[src/rtl/button_event_pkg.sv]
// Shared types and defaults for the button event generator.
// Holds the FSM state encoding and the default timing constants.
// Imported by button_event and usable by other control-input blocks.
package button_event_pkg;

  typedef enum logic [1:0] {
    IDLE    = 2'd0,
    PRESSED = 2'd1,
    HELD    = 2'd2
  } btn_state_t;

  localparam int BTN_LONG_CYCLES_DEF   = 8;
  localparam int BTN_REPEAT_CYCLES_DEF = 4;
  localparam int BTN_CNT_W_DEF         = 16;
  localparam int BTN_PRESS_CNT_W       = 8;

endpackage

[src/rtl/button_event_edge_detect.sv]
// edge_detect: one-cycle rise/fall strobes for a level already synchronous to clk.
// Latency: rise/fall are combinational against the previous registered sample.
// No backpressure; samples the input every cycle.
module edge_detect (
  input  logic clk,
  input  logic rst,
  input  logic din,
  output logic rise,
  output logic fall
);

  logic prev_q;

  // Previous-cycle sample; cleared by reset so a level high across reset reads as a rise.
  always_ff @(posedge clk) begin
    if (rst) prev_q <= 1'b0;
    else     prev_q <= din;
  end

  assign rise = din & ~prev_q;
  assign fall = ~din & prev_q;

endmodule

[src/rtl/button_event.sv]
// button_event: debounced level -> press/release/long/repeat pulses, held level, press count.
// Latency: every output is registered one edge after the sampled input change.
// No backpressure. Optional auto-repeat enabled by macro BUTTON_EVENT_REPEAT_EN.
module button_event
  import button_event_pkg::*;
#(
  parameter int LONG_CYCLES   = BTN_LONG_CYCLES_DEF,
  parameter int REPEAT_CYCLES = BTN_REPEAT_CYCLES_DEF,
  parameter int CNT_W         = BTN_CNT_W_DEF
) (
  input  logic                       clk,
  input  logic                       rst,
  input  logic                       btn_in,
  output logic                       press_pulse,
  output logic                       release_pulse,
  output logic                       long_pulse,
  output logic                       repeat_pulse,
  output logic                       held,
  output logic [BTN_PRESS_CNT_W-1:0] press_count
);

  localparam logic [CNT_W-1:0] LONG_LAST = CNT_W'(LONG_CYCLES - 1);
  localparam logic [CNT_W-1:0] REP_LAST  = CNT_W'(REPEAT_CYCLES - 1);

  btn_state_t                 state, state_n;
  logic [CNT_W-1:0]           timer, timer_n;
  logic                       rise, fall;
  logic                       press_n, release_n, long_n, held_n;
  logic [BTN_PRESS_CNT_W-1:0] count_n;

  edge_detect u_edge (
    .clk  (clk),
    .rst  (rst),
    .din  (btn_in),
    .rise (rise),
    .fall (fall)
  );

`ifdef BUTTON_EVENT_REPEAT_EN
  logic repeat_n;
`else
  // Repeat hardware is absent; keep the reload constant referenced for lint.
  logic unused_rep_last;
  assign unused_rep_last = ^REP_LAST;
  assign repeat_pulse    = 1'b0;
`endif

  // Next-state, timer and output-pulse decode; a fall always wins over a timer expiry.
  always_comb begin
    state_n   = state;
    timer_n   = timer;
    press_n   = 1'b0;
    release_n = 1'b0;
    long_n    = 1'b0;
    count_n   = press_count;
`ifdef BUTTON_EVENT_REPEAT_EN
    repeat_n  = 1'b0;
`endif
    case (state)
      IDLE: begin
        if (rise) begin
          state_n = PRESSED;
          timer_n = '0;
          press_n = 1'b1;
          count_n = press_count + 1'b1;
        end
      end
      PRESSED: begin
        if (fall) begin
          state_n   = IDLE;
          release_n = 1'b1;
        end else if (timer == LONG_LAST) begin
          state_n = HELD;
          long_n  = 1'b1;
          timer_n = '0;
        end else begin
          timer_n = timer + 1'b1;
        end
      end
      HELD: begin
        if (fall) begin
          state_n   = IDLE;
          release_n = 1'b1;
        end
`ifdef BUTTON_EVENT_REPEAT_EN
        else if (timer == REP_LAST) begin
          repeat_n = 1'b1;
          timer_n  = '0;
        end else begin
          timer_n = timer + 1'b1;
        end
`else
        else begin
          timer_n = '0;
        end
`endif
      end
      default: state_n = IDLE;
    endcase
    held_n = (state_n != IDLE);
  end

  // State, timer and registered outputs.
  always_ff @(posedge clk) begin
    if (rst) begin
      state         <= IDLE;
      timer         <= '0;
      press_pulse   <= 1'b0;
      release_pulse <= 1'b0;
      long_pulse    <= 1'b0;
      held          <= 1'b0;
      press_count   <= '0;
    end else begin
      state         <= state_n;
      timer         <= timer_n;
      press_pulse   <= press_n;
      release_pulse <= release_n;
      long_pulse    <= long_n;
      held          <= held_n;
      press_count   <= count_n;
    end
  end

`ifdef BUTTON_EVENT_REPEAT_EN
  // Auto-repeat strobe register.
  always_ff @(posedge clk) begin
    if (rst) repeat_pulse <= 1'b0;
    else     repeat_pulse <= repeat_n;
  end
`endif

endmodule

[config.mk]
export PLATFORM = ihp-sg13g2
export DESIGN_NAME = button_event
export DESIGN_NICKNAME = d
export VERILOG_FILES = /design/src/rtl/button_event_pkg.sv /design/src/rtl/button_event_edge_detect.sv /design/src/rtl/button_event.sv
export SDC_FILE = /design/constraint.sdc
export NUM_CORES = 1
export LEC_CHECK = 0
export ABC_AREA = 1
export BUFFER_PORTS_ARGS = -buffer_cell sg13g2_buf_2
export CAP_MARGIN = 5
export CORE_MARGIN = 24
export CORE_UTILIZATION = 35
export CTS_CLUSTER_DIAMETER = 60
export CTS_CLUSTER_SIZE = 4
export DETAILED_ROUTE_END_ITERATION = 8
export HOLD_SLACK_MARGIN = 0.15
export PLACE_DENSITY = 0.49
export SLEW_MARGIN = 15
export SYNTH_ARGS = -nofsm -noshare
export SYNTH_HDL_FRONTEND = slang
export SYNTH_HIERARCHICAL = 1
export SYNTH_SLANG_ARGS = --single-unit
[constraint.sdc]
create_clock -name clk -period 2.2 [get_ports clk]
set_clock_uncertainty 0.1 [all_clocks]
set_input_delay 0.22 -clock clk [delete_from_list [all_inputs] [get_ports clk]]
set_output_delay 0.22 -clock clk [all_outputs]
set_load 0.005 [all_outputs]
==> results.py, run 1 <==
metrics = {
    "global_routing": {
        "grt_overflow_total": 0,
        "use_metal2": 0.07899,
        "metal4_usage": 0,
        "grt_max_degree": 9,
        "grtUsagemetal3": 0.06244,
        "grt_pass1_vias": 1306,
        "grt.total_usage": 0.03496,
        "top_usage_layer": "Metal2",
        "grt_pass1_wl_mm": 7.329,
        "antenna_found_initial": 0,
    },
    "sta": {
        "final.min_clock_period_ns": 1.818,
        "grt_setup_unrepaired": "false",
        "finalHoldViolCount": 0,
        "max_freq_ghz": 0.5499,
        "relSlewSlack": 0.8897,
        "tns_ns": 0,
        "finalSetupViolations": 0,
        "worst_slew_pin_slew_ns": 0.2765,
        "drv_fanout": 0,
        "fin_crit_sh": 0.8266,
        "report.final.slew_viol_count": 0,
    },
    "synthesis": {
        "yosys.area_share.simple": 0.2558,
        "synth_cell_types": 24,
        "synthMuxAreaShare": 0,
        "avgSynthCellArea_um2": 15.19,
        "ys_seq_area_frac": 0.5435,
        "synth_cells": 184,
        "synth_area_mm2": 0.002794,
        "synth_comb_area_leader": "simple AND/OR/NAND/NOR gates",
        "synth-compound-area-share": 0.1032,
        "synthTopCellsByArea": "dfrbpq_1, nand2_1, inv_1",
        "yosysTopAreaCell": "dfrbpq_1",
        "synth-xor-area-share": 0.01039,
        "ys_ff_latch": 31,
        "ys.flop_type": "dfrbpq_1",
        "synth_top_area_frac": 0.5435,
        "yosysWarnings": 4,
    },
    "worst_setup_path": {
        "required_ns": 2.20,
        "endpoint_kind": "flip-flop",
        "path_cells": "dlygate4sd3_1, buf_2, inv_4, nor2_2, nand3_1, nor2b_2, nand2_1, inv_1, nand2_1, inv_1, nand2_1, inv_1, nand2_1, inv_1, nand2_1, inv_1, nand2_1, inv_1, o21ai_1, a21oi_1",
        "crit_path_start": "btn_in",
        "crit_type": "in -> reg",
        "cpPeakStageDelay_ns": 0.35,
        "crit_fanout": 4,
        "cp_data_arrival_time_ns": 1.82,
        "timing.rr.start": "timer[0]",
        "cp-endpoint": "press_count[7]",
        "reg2reg_depth": 9,
        "cp-start-kind": "primary input",
        "r2r_end": "timer[14]",
        "worst_path_max_delay_cell": "dlygate4sd3_1",
        "reg2reg_setup_slack_ns": 0.55,
    },
    "floorplan": {
        "taps": 0,
        "pin_count": 16,
        "dieArea_mm2": 0.01887,
        "dieWidth_um": 137.4,
        "die_height_um": 137.4,
        "core_area_mm2": 0.007425,
        "rows": 22,
        "start_util": 0.3763,
    },
    "flow_run": {
        "max_cap_violations": 0,
    },
    "clock_network": {
        "cts_buffers": 9,
        "ctsResizeCount": 0,
        "clockBufferDepth": 2,
        "ctsRootBufferMaster": "buf_4",
        "clock-sinks": 31,
        "clk_pin_slew_ns": 0.04,
        "htree_num_levels": 3,
        "cts_tree": "done",
        "clock_latency_ns": 0.22,
    },
    "finish": {
        "seq_area_mm2": 0.001519,
        "fin_nets": 243,
        "area_growth_pct": 18.12,
        "layout_common_cells": "nand2_1, dfrbpq_1, tiehi, inv_1, nor2_1",
        "layout-drive-gt1-share": 0.1464,
        "n_fill_cell": 479,
        "fin_util": 0.4445,
        "n_antenna_cell": 0,
        "fin_area_mm2": 0.003300,
        "multi_input_area_mm2": 0.001032,
        "layout_commonest_cell": "nand2_1",
    },
    "detailed_routing": {
        "avgRoutedWirePerCell_um": 18.58,
        "drc": 0,
        "ant_nets": 0,
        "viasPerCell": 5.209,
        "route.final.wire_length_mm": 4.441,
        "vias": 1245,
        "drtPass1Iterations": 4,
        "first_iter_violations": 62,
    },
    "pwr": {
        "ir_worst_vdd_mv": 4.814,
        "power_switching_uw": 182.7,
        "powerDensity_mw_per_mm2": 341.7,
        "p_leak_uw": 0.2645,
        "combPwrFrac": 0.053,
        "total_power_uw": 1128,
        "p_clk_frac": 0.256,
        "internal_power_uw": 944.8,
        "switching_share": 0.1620,
        "p_seq_frac": 0.691,
    },
    "hold_path": {
        "hp-class": "reg -> reg",
    },
    "placed_design": {
        "placed_cell_area_mm2": 0.003132,
        "gp_congestion": 0.4861,
        "dp_hpwl_mm": 3.297,
        "port_buffers": 14,
    },
    "run_status": {
        "status": "finished, final reports clean",
    },
}
[timing repair]
item,4_1_cts,5_1_grt
setup buffers,0,0
hold buffers,2,0
hold endpoints to repair,7,0
[worst min-delay path by stage]
stage	start	to	slack, ns	cells past startpoint
3_5_place_dp	press_count[7]	press_count[7]	0.18	1
4_1_cts	press_count[7]	press_count[7]	0.20	1
6_report	press_count[7]	press_count[7]	0.19	1
5_1_grt	press_count[7]	press_count[7]	0.21	1
2_1_floorplan	press_count[7]	press_count[7]	0.17	1
3_3_place_gp	press_count[7]	press_count[7]	0.18	1
[metal layers]
| metal | vias to the layer above | wire length [µm] |
|---|---|---|
| Metal4 | 0 | 19 |
| Metal2 | 537 | 2345 |
| Metal3 | 6 | 2076 |
| Metal5 | - | 0 |
| Metal1 | 702 | - |
[worst max-delay path: cells and delay by family]
kind                   cells  cell delay [ns]
AOI/OAI and AO/OA          2             0.14
and+or+nand+nor            9             0.63
buffers and inverters      9             0.82
[metrics by stage]
step                hold WS (ns)  setup WS [ns]  cells
floorplan                 0.1710         0.7850    213
global placement          0.1798         0.5576    227
detailed placement        0.1849         0.5469    227
CTS                       0.1952         0.4076    239
global route              0.2120         0.1706    239
finish                    0.1939         0.3816    239
[cell families (layout without fill, tap and decap cells)]
logic type             Yosys count  in the layout
buffers and inverters           37             63
AND/OR/NAND/NOR                 84             84
other                            3             32
flip-flops                      31             31
XOR/XNOR                         2              2
AO/OA/AOI/OAI                   27             27
[registers in the layout (all words and copies together) (netlist names)]
name,flops
long_pulse,1
press_pulse,1
timer,16
state,2
release_pulse,1
held,1
press_count,8
u_edge/prev_q,1
[cell type report]
class	count	share of cell area
clock inverter	1	0.001649
timing repair buffer	21	0.05937
inverter	32	0.05607
sequential	31	0.4601
tie	32	0.07037
multi-input combinational	113	0.3128
clock buffer	9	0.03958
[synth_stat cells (2+ instances only)]
master	count
a21oi_1	9
nor2_1	16
nor3_2	3
nand2_1	36
buf_1	5
nor3_1	10
inv_1	28
dfrbpq_1	31
inv_2	3
nand4_1	4
nor2_2	3
nor4_1	2
o21ai_1	10
a221oi_1	8
tiehi	2
nand3_1	5
xor2_1	2
[power by group through the flow]
stage	sequential, µW	clock [µW]	combinational [µW]
finish	780	289	59.5
detailed placement	788	0	57.3
global route	779	321	68.4
floorplan	788	0	38.7
global placement	788	0	56.8
CTS	779	301	59.7
No activity file was read; power rests on OpenSTA's default activity.
==> run 2, diff against run 1 <==
==> constraint.sdc (replaced) <==
create_clock -name clk -period 1.8 [get_ports clk]
set_clock_uncertainty 0.1 [all_clocks]
set_input_delay 0.18 -clock clk [delete_from_list [all_inputs] [get_ports clk]]
set_output_delay 0.18 -clock clk [all_outputs]
set_load 0.005 [all_outputs]
==> run 2 against run 1 <==
Compared with the run above:
- via count is 1.4% higher
- clock power grew 19%
- largest power group unchanged
- critical endpoint unchanged
- power increased by 22%
- routed wire length fell by 2.5%
- highest routed layer unchanged
- combinational power up 31%
- die area did not move
- critical path depth did not move
- flip-flop and latch count did not move
==> results.py, run 2 (synthesized netlist as in run 1, its figures left out) <==
metrics = {
    "hold_path": {
        "hp-class": "reg -> reg",
    },
    "finish": {
        "final_cells": 243,
        "area_growth_pct": 20.32,
        "n_fill_cell": 475,
        "fin_nets": 247,
        "fin_area_mm2": 0.003362,
        "n_antenna_cell": 0,
        "layout_commonest_cell": "nand2_1",
        "top_regs": "timer (16), press_count (8), state (2)",
        "largest_reg_flops": 16,
        "layout_common_cells": "nand2_1, dfrbpq_1, tiehi, inv_1, nor2_1",
        "seq_area_mm2": 0.001519,
        "layout-drive-gt1-share": 0.1646,
        "multi_input_area_mm2": 0.001032,
        "regMostFlops": "timer",
    },
    "worst_setup_path": {
        "required_ns": 1.79,
        "endpoint_kind": "flip-flop",
        "cp-start-kind": "primary input",
        "reg2reg_setup_slack_ns": 0.28,
        "cp_data_arrival_time_ns": 1.65,
        "crit_fanout": 3,
        "crit_type": "in -> reg",
    },
    "pwr": {
        "power_switching_uw": 215.1,
        "p_clk_frac": 0.250,
        "powerDensity_mw_per_mm2": 408.8,
        "p_seq_frac": 0.693,
        "internal_power_uw": 1159,
        "combPwrFrac": 0.057,
        "total_power_uw": 1374,
        "p_leak_uw": 0.2606,
        "switching_share": 0.1565,
        "ir_worst_vdd_mv": 2.901,
    },
    "global_routing": {
        "grt_overflow_total": 0,
        "grt_pass1_vias": 1321,
        "grt_pass1_wl_mm": 7.423,
        "grt_max_degree": 9,
        "grt.total_usage": 0.03481,
        "antenna_found_initial": 0,
    },
    "clock_network": {
        "cts_buffers": 9,
        "clockBufferDepth": 2,
        "clock_latency_ns": 0.22,
        "ctsRootBufferMaster": "buf_4",
        "htree_num_levels": 3,
        "cts_tree": "done",
        "clock-sinks": 31,
        "clk_pin_slew_ns": 0.04,
    },
    "sta": {
        "worst_slew_pin_slew_ns": 0.3971,
        "whs_ns": 0.1905,
        "fin_crit_sh": 0.9195,
        "tns_ns": 0,
        "drv_fanout": 0,
        "max_freq_ghz": 0.6042,
        "grt_setup_unrepaired": "false",
        "relSlewSlack": 0.8416,
        "finalSetupViolations": 0,
        "report.final.slew_viol_count": 0,
        "final.min_clock_period_ns": 1.655,
        "finalHoldViolCount": 0,
    },
    "detailed_routing": {
        "route.final.wire_length_mm": 4.332,
        "avgRoutedWirePerCell_um": 17.83,
        "ant_nets": 0,
        "wl_metal2_mm": 2.268,
        "wl_metal3_mm": 2.012,
        "wl_metal4_um": 52,
        "drtPass1Iterations": 4,
        "drc": 0,
        "vias": 1262,
        "first_iter_violations": 48,
        "viasPerCell": 5.193,
    },
    "floorplan": {
        "rows": 22,
        "start_util": 0.3763,
        "dieWidth_um": 137.4,
        "pin_count": 16,
        "die_height_um": 137.4,
        "core_area_mm2": 0.007425,
        "taps": 0,
        "dieArea_mm2": 0.01887,
    },
    "placed_design": {
        "port_buffers": 14,
        "gp_congestion": 0.4916,
        "dp_hpwl_mm": 3.282,
        "placed_cells": 229,
        "placed_cell_area_mm2": 0.003146,
    },
    "flow_run": {
        "max_cap_violations": 0,
    },
    "run_status": {
        "status": "finished, final reports clean",
    },
}
==> run 2: changes by cell type in the layout (fill, tap and decap cells not counted) <==
cell / previous run / this run
buf_1: 5 / 8
buf_2: 14 / 13
buf_8: 0 / 1
dlygate4sd3_1: 2 / 3
inv_1: 29 / 24
inv_2: 3 / 8
==> run 2: critical path: stages <==
cell and delay, ns:
dlygate4sd3_1 0.37, buf_8 0.08, inv_4 0.02, nor2_2 0.04
nand3_1 0.10, nor2b_2 0.09, nand2_1 0.07, inv_2 0.04
nand2_1 0.06, inv_2 0.04, nand2_1 0.06, inv_2 0.04
nand2_1 0.05, inv_1 0.05, nand2_1 0.07, inv_2 0.04
nand2_1 0.05, inv_1 0.06, o21ai_1 0.06, a21oi_1 0.07
==> run 2: per-stage QoR <==
stage	utilization	setup slack [ns]
5_1_grt	0.4528	0.008697
3_3_place_gp	0.4238	0.2556
4_1_cts	0.4487	0.09613
6_report	0.4528	0.1448
2_1_floorplan	-	0.4009
3_5_place_dp	0.4238	0.2318
==> run 2: metal layers <==
layer,part of all wire,track usage,vias up
Metal5,0,0,-
Metal4,0.012,0,0
Metal3,0.46,0.05877,11
Metal2,0.52,0.08307,536
Metal1,-,-,715
==> run 2: power by group through the flow <==
| stage | logic [µW] | registers, µW | clock network (µW) |
|---|---|---|---|
| after floorplan | 47.3 | 963 | 0 |
| after global placement | 71.6 | 963 | 0 |
| after detailed placement | 71.0 | 963 | 0 |
| after CTS | 75.5 | 952 | 359 |
| after global routing | 89.2 | 953 | 391 |
| final | 77.9 | 953 | 344 |
==> run 2: final cells by class <==
type                    instances  area share
flip-flops and latches         31      0.4517
inverters                      32     0.05774
repair buffers                 25     0.07393
multi-input cells             113      0.3071
clock buffers                   9     0.03886
clock inverters                 1    0.001619
tie cells                      32     0.06908
==> run 2: worst paths after layout <==
kind,cells past startpoint,startpoint,endpoint
worst max-delay path,20,btn_in,press_count[7]
worst max register to register,9,timer[0],timer[14]
worst min register to register,1,press_count[7],press_count[7]
worst min-delay path,1,press_count[7],press_count[7]
==> run 2: repair_timing <==
| action | in CTS | in global routing |
|---|---|---|
| gates resized for setup | 0 | 6 |
| hold endpoints to repair | 6 | 0 |
| hold buffers | 3 | 0 |
| endpoints found under the setup margin | 0 | 1 |
| setup buffers | 0 | 1 |
